**src/rtl/mem_map_pkg.sv**
```systemverilog
// Shared CPU memory map and the switch debounce FSM state type.
package mem_map_pkg;

    localparam logic [15:0] INSTRUCTION_MEM   = 16'h0000;
    localparam logic [15:0] INTERRUPT_CONTROL = 16'h8000;
    localparam logic [15:0] DATA_STACK        = 16'hB000;
    localparam logic [15:0] IO_MEM            = 16'hC000;
    localparam logic [15:0] SWITCHES_LOC      = 16'hCFFD;
    localparam logic [15:0] LEDS_LOC          = 16'hCFFE;
    localparam logic [15:0] SW_STATUS_LOC     = 16'hCFFF;
    localparam logic [15:0] SW_MASK_LOC       = 16'hD000;

    typedef enum logic {
        DbIdle,
        DbCount
    } db_state_e;

endpackage

```
**src/rtl/switch_debounce.sv**
```systemverilog
// Two-flop synchronizer plus a debounce FSM shared across all switch bits.
module switch_debounce
    import mem_map_pkg::*;
#(
    parameter int unsigned SW_WIDTH        = 8,
    parameter int unsigned DEBOUNCE_CYCLES = 50000
) (
    input  logic                clk,
    input  logic                reset,
    input  logic [SW_WIDTH-1:0] switches,
    output logic [SW_WIDTH-1:0] stable,
    output logic                update,
    output logic [SW_WIDTH-1:0] delta
);

    localparam int unsigned     CNT_W   = $clog2(DEBOUNCE_CYCLES);
    localparam logic [CNT_W-1:0] CNT_MAX = CNT_W'(DEBOUNCE_CYCLES - 1);

    db_state_e           state;
    logic [SW_WIDTH-1:0] meta;
    logic [SW_WIDTH-1:0] sync;
    logic [SW_WIDTH-1:0] cand;
    logic [CNT_W-1:0]    cnt;

    always_ff @(posedge clk) begin
        if (!reset) begin
            state  <= DbIdle;
            meta   <= '0;
            sync   <= '0;
            stable <= '0;
            cand   <= '0;
            cnt    <= '0;
        end else begin
            meta <= switches;
            sync <= meta;
            unique case (state)
                DbIdle: begin
                    if (sync != stable) begin
                        cand  <= sync;
                        cnt   <= '0;
                        state <= DbCount;
                    end
                end
                DbCount: begin
                    if (sync == stable) begin
                        state <= DbIdle;
                    end else if (sync != cand) begin
                        cand <= sync;
                        cnt  <= '0;
                    end else if (cnt == CNT_MAX) begin
                        stable <= cand;
                        state  <= DbIdle;
                    end else begin
                        cnt <= cnt + 1'b1;
                    end
                end
                default: state <= DbIdle;
            endcase
        end
    end

    // Strobe is high on the very edge that loads stable, so pending can update alongside it.
    assign update = (state == DbCount) && (sync != stable) && (sync == cand) && (cnt == CNT_MAX);
    assign delta  = stable ^ cand;

endmodule

```
**src/rtl/switch_input_port.sv**
```systemverilog
// Memory-mapped switch input port: debounced value, W1C change flags, optional masked IRQ.
// Define SW_IRQ_EN to build the mask register and the interrupt output.
module switch_input_port
    import mem_map_pkg::*;
#(
    parameter int unsigned SW_WIDTH        = 8,
    parameter int unsigned DEBOUNCE_CYCLES = 50000,
    parameter logic [15:0] SWITCHES_ADDR   = SWITCHES_LOC,
    parameter logic [15:0] STATUS_ADDR     = SW_STATUS_LOC,
    parameter logic [15:0] MASK_ADDR       = SW_MASK_LOC
) (
    input  logic                clk,
    input  logic                reset,
    input  logic [SW_WIDTH-1:0] switches,
    input  logic [15:0]         address,
    input  logic                wren,
    input  logic [15:0]         data_in,
    output logic [15:0]         rd_data,
    output logic                rd_hit,
    output logic                irq
);

    logic [SW_WIDTH-1:0] stable;
    logic [SW_WIDTH-1:0] delta;
    logic                update;
    logic [SW_WIDTH-1:0] pending;
    logic [SW_WIDTH-1:0] w1c;
    logic [SW_WIDTH-1:0] set_bits;
    logic [15:0]         rd_value;
    logic                rd_match;
    logic                unused_data;

    switch_debounce #(
        .SW_WIDTH       (SW_WIDTH),
        .DEBOUNCE_CYCLES(DEBOUNCE_CYCLES)
    ) u_debounce (
        .clk     (clk),
        .reset   (reset),
        .switches(switches),
        .stable  (stable),
        .update  (update),
        .delta   (delta)
    );

`ifdef SW_IRQ_EN
    logic [SW_WIDTH-1:0] mask;

    always_ff @(posedge clk) begin
        if (!reset) begin
            mask <= '0;
            irq  <= 1'b0;
        end else begin
            if (wren && address == MASK_ADDR) begin
                mask <= data_in[SW_WIDTH-1:0];
            end
            irq <= |(pending & mask);
        end
    end
`else
    logic unused_mask_addr;

    assign unused_mask_addr = (address == MASK_ADDR);
    assign irq              = 1'b0;
`endif

    always_comb begin
        rd_match = 1'b1;
        rd_value = '0;
        if (address == SWITCHES_ADDR) begin
            rd_value = 16'(stable);
        end else if (address == STATUS_ADDR) begin
            rd_value = 16'(pending);
`ifdef SW_IRQ_EN
        end else if (address == MASK_ADDR) begin
            rd_value = 16'(mask);
`endif
        end else begin
            rd_match = 1'b0;
        end
    end

    assign w1c         = (wren && address == STATUS_ADDR) ? data_in[SW_WIDTH-1:0] : '0;
    assign set_bits    = update ? delta : '0;
    assign unused_data = ^data_in;

    always_ff @(posedge clk) begin
        if (!reset) begin
            pending <= '0;
            rd_hit  <= 1'b0;
            rd_data <= '0;
        end else begin
            // A debounce set beats a simultaneous clear of the same bit.
            pending <= (pending & ~w1c) | set_bits;
            rd_hit  <= !wren && rd_match;
            rd_data <= (!wren && rd_match) ? rd_value : 16'h0000;
        end
    end

endmodule

```
**config.mk**
```make
export PLATFORM = ihp-sg13g2
export DESIGN_NAME = switch_input_port
export DESIGN_NICKNAME = d
export VERILOG_FILES = /design/src/rtl/mem_map_pkg.sv /design/src/rtl/switch_debounce.sv /design/src/rtl/switch_input_port.sv
export SDC_FILE = /design/constraint.sdc
export NUM_CORES = 1
export LEC_CHECK = 0
export BUFFER_PORTS_ARGS = -buffer_cell sg13g2_buf_2
export CORE_ASPECT_RATIO = 0.5
export CORE_UTILIZATION = 35
export CTS_CLUSTER_SIZE = 4
export DETAILED_ROUTE_END_ITERATION = 6
export PLACE_DENSITY = 0.58
export SLEW_MARGIN = 20
export SYNTH_ARGS = -nofsm -noshare
export SYNTH_HDL_FRONTEND = slang
export SYNTH_SLANG_ARGS = --single-unit
```
**constraint.sdc**
```tcl
create_clock -name clk -period 1.8 [get_ports clk]
set_input_delay 0.27 -clock clk [delete_from_list [all_inputs] [get_ports clk]]
set_output_delay 0.27 -clock clk [all_outputs]
set_load 0.02 [all_outputs]
```
==> results.yml, run 1 <==
placement:
  dpl.hpwl_um: 6970
  gp_congestion: 0.480
  dp_slack_ns: 0.367
  numPortBuffers: 43
clock_network:
  ctsResizeCount: 0
  htreeDepth: 4
  ctsLongestPathBuffers: 2
  cts_setup_buffers: 0
  clk_pin_slew_ns: 0.03
  cts_made_buffers: 17
  tritoncts: "done"
  insertion_delay_ns: 0.29
  cts.sinks: 66
  cts_root_buf: "buf_8"
  postCtsHoldBufs: 0
timing:
  fin_crit_sh_pct: 80.0
  hold_viol: 0
  finalSetupViolations: 0
  rsz0062_at_grt: "false"
  worst_pin_slew_ns: 0.290
  finalSetupTns_ns: 0
  setup_slack_ns: 0.359
  fin_worst_skew_ns: 0.00627
  final_max_slew_viol_count: 0
  drv_fanout: 1
  finalCriticalPeriod_ns: 1.44
  max_freq_ghz: 0.694
  max-slew-margin-rel_pct: 88.4
global_route:
  grt_max_degree: 17
  overflow: 0
  grt_usage_pct: 4.71
  grt_pass1_vias: 2396
  antenna_found_initial: 0
  grt_pass1_wl_um: 14400
synth:
  synthFlopType: "dfrbpq_1"
  synthCells: 319
  ys_ff_latch: 66
  synth.distinct_cells: 29
  seq_area_frac_synth_pct: 55.7
  postSynthAreaPerCell_um2: 18.2
  ys_warn_count: 1
  syn_area_um2: 5800
drt:
  avgViaCountPerCell: 4.94
  first_pass_iters: 4
  wl_um: 9010
  drc: 0
  wl_per_cell_um: 19.6
  via_count: 2271
  ant_nets: 0
  drt_iter0_markers: 61
setup_path:
  r2r_slack_ns: 0.36
  reg2reg_to: "pending[4]$_SDFF_PN0_"
  crit_fanout: 7
  endpoint_kind: "flip-flop"
  criticalPathCategory: "flip-flop to flip-flop"
  arrival_ns: 1.60
  cp.required_ns: 1.96
  r2r-start: "u_debounce.cnt[8]$_SDFFE_PN0P_"
  start_kind: "flip-flop"
  r2r_cells: 8
outcome:
  violations: "max-fanout violations"
  status: "finished, violations left"
floorplan:
  dieArea_um2: 27400
  fp.dieW_um: 217
  die_y_um: 126
  start_util_pct: 36.8
  ios: 61
  tap_cells: 0
  core_um2: 15800
  num_rows: 23
hold_path:
  min_from: "switches[4]"
  whs_path_depth: 2
  min_path_type: "primary input to flip-flop"
  worstHoldEndpoint: "u_debounce.meta[4]$_SDFF_PN0_"
job:
  maxCapViolations: 0
power:
  power.leakage_nw: 560
  ir_drop_mv: 5.30
  power_density_nw_per_um2: 546
layout:
  final_layout_size_suffix_gt1_share_pct: 13.5
  final_nets: 491
  num_antenna_cells: 0
  syn_to_final_growth_pct: 28.2
[synthesized netlist by cell type, types with 2 or more instances]
library cell,n,area (um2)
nand3_1,11,99.8
nor3_1,4,36.3
xor2_1,15,218
buf_1,18,131
inv_1,16,87.1
buf_2,3,27.2
or2_1,2,18.1
nor2_1,28,203
and2_1,32,290
xnor2_1,24,348
nor4_1,2,21.8
a21oi_1,23,209
dfrbpq_1,66,3230
o21ai_1,15,136
nand2b_1,8,72.6
nor2b_1,10,90.7
nand2_1,8,58.1
mux2_1,13,236
nand4_1,11,120
[power breakdown]
group	total (mW)	switching (mW)	internal (mW)
clock	1.88	0.533	1.35
combinational	0.149	0.0889	0.0597
sequential	2.03	0.0127	2.02
total	4.06	0.635	3.43
[flip-flops by register name, indices dropped and copies added (netlist names), 8 cells and up]
signal / cells
u_debounce.cand: 8
pending: 8
u_debounce.stable: 8
u_debounce.meta: 8
u_debounce.sync: 8
u_debounce.cnt: 16
rd_data: 8
[layer usage]
metal / vias up / routed length [um] / track usage [%]
Metal5: - / 0 / 0
Metal4: 0 / 56 / 0
Metal3: 6 / 3880 / 7.62
Metal2: 978 / 5070 / 11.7
Metal1: 1287 / - / -
[layout make-up]
| class | count | area, um2 |
|---|---|---|
| repair buffers | 61 | 521 |
| clock inverters | 14 | 76.2 |
| tie cells | 75 | 544 |
| fillers | 940 | 8340 |
| multi-input cells | 211 | 2230 |
| flip-flops and latches | 66 | 3230 |
| inverters | 16 | 87.1 |
| clock buffers | 17 | 749 |
[cell families after synthesis]
group                     count (synthesis)  synth area share [%]
other                                     2                 0.250
DFF                                      66                  55.7
buffers and inverters                    40                  5.66
AOI/OAI and AO/OA                        38                  5.94
and+or+nand+nor                         121                  18.6
xor gates and xnor gates                 39                  9.76
muxes                                    13                  4.07
[cells in the final DEF, fill, tap and decap left out]
master    netlist  layout
dfrbpq_1       66      66
tiehi           1      66
buf_2           3      43
and2_1         32      32
inv_1          16      30
nor2_1         28      28
xnor2_1        24      24
a21oi_1        23      23
buf_1          18      18
buf_16          1      16
o21ai_1        15      15
xor2_1         15      15
mux2_1         13      13
nand4_1        11      11
nand3_1        11      11
nor2b_1        10      10
tielo           1       9
nand2_1         8       8
nand2b_1        8       8
nor3_1          4       4
or2_1           2       2
nor4_1          2       2
nor2_2          1       1
nor3_2          1       1
and4_1          1       1
or4_1           1       1
or3_1           1       1
buf_8           1       1
[per-stage QoR]
stage	power [mW]	hold slack, ns	cells	area [um2]	util (%)
floorplan	2.15	0.249	392	6330	-
global placement	2.19	0.250	429	6610	41.9
detailed placement	2.19	0.251	429	6610	41.9
CTS	4.10	0.120	460	7440	47.1
global route	4.18	0.108	460	7440	47.1
finish	4.06	0.134	460	7440	47.1
[worst max-delay path, stage by stage (launching register included)]
cell and delay (ns):
dfrbpq_1 0.20, and2_1 0.14, nand4_1 0.18, nor3_1 0.18
nand3_1 0.13, buf_1 0.19, buf_1 0.12, nand2b_1 0.09
a21oi_1 0.08
[worst max path at each step]
stage	start	end	slack [ns]	cells after the start
final	u_debounce.cnt[8]$_SDFFE_PN0P_	pending[4]$_SDFF_PN0_	0.36	8
after global routing	u_debounce.stable[1]$_SDFFE_PN0P_	u_debounce.cnt[14]$_SDFFE_PN0P_	0.22	8
after CTS	u_debounce.stable[1]$_SDFFE_PN0P_	u_debounce.cnt[3]$_SDFFE_PN0P_	0.34	7
after detailed placement	u_debounce.stable[2]$_SDFFE_PN0P_	u_debounce.cnt[11]$_SDFFE_PN0P_	0.37	8
after global placement	u_debounce.stable[2]$_SDFFE_PN0P_	u_debounce.cnt[11]$_SDFFE_PN0P_	0.36	8
after floorplan	u_debounce.stable[1]$_SDFFE_PN0P_	u_debounce.stable[6]$_SDFFE_PN0P_	0.48	9
No activity file was read; power rests on OpenSTA's default activity.
==> run 2, diff against run 1 <==
Settings changed: PLACE_DENSITY 0.58 to 0.6.
Clock period 1.8 ns to 1.2 ns, I/O delays scaled along.
==> run 2 against run 1 <==
  * The flow finishes with violations (max-fanout violations, negative setup slack)
  * Sequential power increased by 50%
  * Clock-buffer cell count increased by 1
  * Global-route usage increased by 0.35 points
  * Largest cell class unchanged
==> results.yml, run 2 (synthesized netlist as in run 1, its figures left out) <==
clock_network:
  clk_pin_slew_ns: 0.03
  postCtsHoldBufs: 0
  htreeDepth: 4
  ctsLongestPathBuffers: 2
  cts.sinks: 66
  cts_made_buffers: 17
  cts_root_buf: "buf_8"
  insertion_delay_ns: 0.29
  tritoncts: "done"
drt:
  drc: 0
  ant_nets: 0
  avgViaCountPerCell: 4.61
  drt_iter0_markers: 82
  wl_per_cell_um: 19.0
  first_pass_iters: 4
  wl_um: 9970
  via_count: 2418
outcome:
  status: "finished, violations left"
  violations: "max-fanout violations, negative setup slack"
global_route:
  grt_pass1_wl_um: 15600
  antenna_found_initial: 0
  grt_pass1_vias: 2583
  grt_max_degree: 17
  overflow: 0
  grt_usage_pct: 5.07
placement:
  dpl.hpwl_um: 7570
  gp_congestion: 0.482
  dp.cells: 481
  numPortBuffers: 43
floorplan:
  fp.dieW_um: 217
  tap_cells: 0
  core_um2: 15800
  dieArea_um2: 27400
  die_y_um: 126
  num_rows: 23
  ios: 61
  start_util_pct: 36.8
layout:
  post-route-util_pct: 52.7
  num_antenna_cells: 0
  layout_commonest_cell: "tiehi"
  syn_to_final_growth_pct: 43.2
  largest_reg_flops: 16
  most-common-layout-cells: "66 x tiehi, 58 x buf_1, 52 x buf_2"
  final_cell_count_no_fill: 524
  final_layout_size_suffix_gt1_share_pct: 24.4
  regMostFlops: "u_debounce.cnt"
  final_nets: 554
  fill_cells: 895
timing:
  holdWs_ns: 0.0426
  worst_pin_slew_ns: 0.193
  max_freq_ghz: 0.787
  rsz0062_at_grt: "true"
  finalSetupTns_ns: -0.727
  max-slew-margin-rel_pct: 92.3
  fin_crit_sh_pct: 106
  finalSetupViolations: 28
  hold_viol: 0
  drv_fanout: 1
  fin_worst_skew_ns: 0.00943
  final_max_slew_viol_count: 0
  finalCriticalPeriod_ns: 1.27
  setup_slack_ns: -0.0711
setup_path:
  r2r_cells: 8
  arrival_ns: 1.44
  r2r-start: "u_debounce.sync[3]$_SDFF_PN0_"
  reg2reg_to: "u_debounce.stable[4]$_SDFFE_PN0P_"
  cp.required_ns: 1.37
  crit_fanout: 8
  criticalPathCategory: "flip-flop to flip-flop"
  start_kind: "flip-flop"
  endpoint_kind: "flip-flop"
  r2r_slack_ns: -0.07
power:
  power.share.sequential_pct: 48.7
  power.leakage_nw: 519
  intPower_mw: 5.25
  switchingPower_mw: 1.00
  p_sw_share_pct: 16.0
  power_density_nw_per_um2: 753
  clockPowerShare_pct: 45.5
  ir_drop_mv: 10.8
  combPwrFrac_pct: 5.8
hold_path:
  whs_path_depth: 2
  worstHoldEndpoint: "u_debounce.meta[7]$_SDFF_PN0_"
  min_path_type: "primary input to flip-flop"
  min_from: "switches[7]"
job:
  maxCapViolations: 0
[run 2: area by class of cell]
type / instances / area [um2] / share of cell area [%]
Tie cell: 75 / 544 / 6.55
Clock buffer: 18 / 757 / 9.11
Clock inverter: 14 / 76.2 / 0.917
Inverter: 16 / 87.1 / 1.05
Multi-Input combinational cell: 211 / 2360 / 28.4
Timing Repair Buffer: 124 / 1220 / 14.7
Sequential cell: 66 / 3260 / 39.3
[run 2: how the worst max path moves through the flow]
stage                     depth (start not counted)                           endpoint  slack, ns                           from
after global routing                              8  u_debounce.stable[4]$_SDFFE_PN0P_      -0.21  u_debounce.sync[3]$_SDFF_PN0_
after global placement                            7  u_debounce.stable[5]$_SDFFE_PN0P_      -0.08  u_debounce.sync[6]$_SDFF_PN0_
after floorplan                                   9  u_debounce.stable[6]$_SDFFE_PN0P_      -0.09  u_debounce.sync[5]$_SDFF_PN0_
after detailed placement                          7  u_debounce.stable[4]$_SDFFE_PN0P_      -0.11  u_debounce.sync[6]$_SDFF_PN0_
after CTS                                         8  u_debounce.stable[4]$_SDFFE_PN0P_      -0.07  u_debounce.sync[6]$_SDFF_PN0_
final                                             8  u_debounce.stable[4]$_SDFFE_PN0P_      -0.07  u_debounce.sync[3]$_SDFF_PN0_
[run 2: routing by layer]
metal	share of wire, %	wire length, um	track usage [%]
Metal2	58	5740	12.6
Metal3	42	4210	8.22
Metal4	0.15	15	0
Metal5	0	0	0
[run 2: critical path: stages, from the launching register on]
cell      delay (ns)
dfrbpq_2        0.20
xnor2_1         0.09
nand4_1         0.15
buf_1           0.11
nor3_2          0.08
nand3_1         0.15
buf_4           0.14
mux2_1          0.14
and2_1          0.09
[run 2: power groups by stage]
stage | clock network [mW] | logic [mW] | registers, mW
2_1_floorplan | 0 | 0.158 | 3.07
6_report | 2.85 | 0.361 | 3.04
5_1_grt | 3.00 | 0.396 | 3.05
3_3_place_gp | 0 | 0.245 | 3.07
3_5_place_dp | 0 | 0.249 | 3.07
4_1_cts | 2.90 | 0.299 | 3.04
[run 2: what timing repair did]
| action | 4_1_cts | 5_1_grt |
|---|---|---|
| setup buffers | 5 | 7 |
| endpoints found under the setup margin | 33 | 39 |
| pin swaps | 24 | 19 |
| gates resized for setup | 32 | 24 |
[run 2: per-stage QoR]
step,power (mW),setup slack (ns),instance area [um2]
after floorplan,3.23,-0.0918,6350
after global placement,3.31,-0.0760,7040
after detailed placement,3.32,-0.111,7040
after CTS,6.24,-0.0711,8090
after global routing,6.44,-0.206,8310
final,6.25,-0.0711,8310
==> run 3, diff against run 2 <==
Settings changed: PLACE_DENSITY 0.6 to 0.58, TNS_END_PERCENT set to 100.
Clock period 1.2 ns to 1.3 ns, I/O delays scaled along.
==> run 3 against run 2 <==
  * The flow finishes with violations (max-fanout violations)
  * Sequential power shrank 7.6%
  * Core utilization decreased by 3.5 points
  * First-iteration DRC count down 48%
  * Clock skew fell by 0.0027 ns
  * Clock power is 8.1% lower
  * Maximum frequency up 2.5%
  * Combinational power down 36%
  * Largest cell class unchanged
==> results.yml, run 3 (synthesized netlist as in run 1, its figures left out) <==
global_route:
  grt_pass1_vias: 2433
  overflow: 0
  antenna_found_initial: 0
  grt_pass1_wl_um: 14600
  grt_max_degree: 17
  grt_usage_pct: 4.77
outcome:
  violations: "max-fanout violations"
  status: "finished, violations left"
clock_network:
  cts_root_buf: "buf_8"
  postCtsHoldBufs: 0
  tritoncts: "done"
  cts.sinks: 66
  ctsLongestPathBuffers: 2
  insertion_delay_ns: 0.29
  clk_pin_slew_ns: 0.03
  htreeDepth: 4
  cts_made_buffers: 17
timing:
  setup_slack_ns: 0.0605
  max-slew-margin-rel_pct: 89.6
  worst_pin_slew_ns: 0.260
  fin_crit_sh_pct: 95.3
  fin_worst_skew_ns: 0.00671
  finalSetupViolations: 0
  max_freq_ghz: 0.807
  finalCriticalPeriod_ns: 1.24
  hold_viol: 0
  rsz0062_at_grt: "true"
  drv_fanout: 1
  final_max_slew_viol_count: 0
  finalSetupTns_ns: 0
layout:
  largest_reg_flops: 16
  final_nets: 519
  layout_commonest_cell: "tiehi"
  most-common-layout-cells: "66 x tiehi, 56 x dfrbpq_1, 49 x buf_2"
  final_cell_count_no_fill: 489
  num_antenna_cells: 0
  syn_to_final_growth_pct: 33.7
  final_layout_size_suffix_gt1_share_pct: 18.0
  design_area_um2: 7760
  regMostFlops: "u_debounce.cnt"
placement:
  gp_congestion: 0.480
  dpl.hpwl_um: 7090
  dp.cells: 451
  numPortBuffers: 43
  postPlaceCellArea_um2: 6810
  dp_slack_ns: 0.0144
floorplan:
  fp.dieW_um: 217
  core_um2: 15800
  num_rows: 23
  die_y_um: 126
  dieArea_um2: 27400
  ios: 61
  tap_cells: 0
  start_util_pct: 36.8
drt:
  wl_per_cell_um: 18.4
  wl_um: 8980
  drc: 0
  first_pass_iters: 4
  drt_iter0_markers: 43
  ant_nets: 0
  dr_wl_metal3_um: 3950
  route.metal4.wl_um: 41
  avgViaCountPerCell: 4.72
  via_count: 2309
  wl_metal2_um: 4990
setup_path:
  cp.required_ns: 1.47
  start_kind: "flip-flop"
  arrival_ns: 1.41
  endpoint_kind: "flip-flop"
  criticalPathCategory: "flip-flop to flip-flop"
  crit_fanout: 3
power:
  power_density_nw_per_um2: 729
  power.leakage_nw: 545
  ir_drop_mv: 11.4
hold_path:
  min_path_type: "primary input to flip-flop"
job:
  maxCapViolations: 0
[run 3: changes by cell type in the layout (fill, tap and decap cells not counted), sizes merged]
cell	change
buf	-35
[run 3: worst paths after layout]
path | end | start | depth (start not counted) | slack [ns]
worst max-delay path | u_debounce.cnt[15]$_SDFFE_PN0P_ | u_debounce.cnt[9]$_SDFFE_PN0P_ | 7 | 0.06
worst min-delay path | u_debounce.meta[7]$_SDFF_PN0_ | switches[7] | 2 | 0.06
worst min register to register | u_debounce.sync[7]$_SDFF_PN0_ | u_debounce.meta[7]$_SDFF_PN0_ | 1 | 0.26
worst max register to register | u_debounce.cnt[15]$_SDFFE_PN0P_ | u_debounce.cnt[9]$_SDFFE_PN0P_ | 7 | 0.06
[run 3: critical path, cell delays in order (launching register included)]
cell and delay [ns]:
dfrbpq_1 0.19, and2_1 0.12, buf_1 0.10, nand3_1 0.16, nor4_2 0.19, nand4_1 0.18, xor2_1 0.13, nor2_1 0.05
[run 3: cell type report]
class	instances	area, um2
tie cells	75	544
flip-flops and latches	66	3250
multi-input cells	211	2270
repair buffers	89	773
clock buffers	18	757
clock inverters	14	76.2
inverters	16	87.1
fillers	906	8020
[run 3: timing repair]
item / in CTS / in global routing
gates resized for setup: 0 / 14
hold endpoints to repair: 0 / 0
setup buffers: 0 / 6
setup endpoints to repair: 0 / 32
[run 3: layer usage]
metal,GRT usage (%),share of wire (%),up-vias
Metal5,0,0,-
Metal4,0,0.46,0
Metal3,8.15,44,18
Metal2,11.3,56,950
Metal1,-,-,1341
[run 3: stage by stage]
stage	hold WS [ns]	util (%)	total power, mW
CTS	0.0481	48.5	5.70
global route	0.0334	49.2	5.84
detailed placement	0.252	43.2	3.05
floorplan	0.249	-	2.98
global placement	0.251	43.2	3.05
finish	0.0589	49.2	5.66
[run 3: where the power goes]
group / total [mW] / switching, mW / internal (mW)
sequential: 2.81 / 0.0138 / 2.80
clock: 2.62 / 0.739 / 1.88
combinational: 0.232 / 0.130 / 0.101
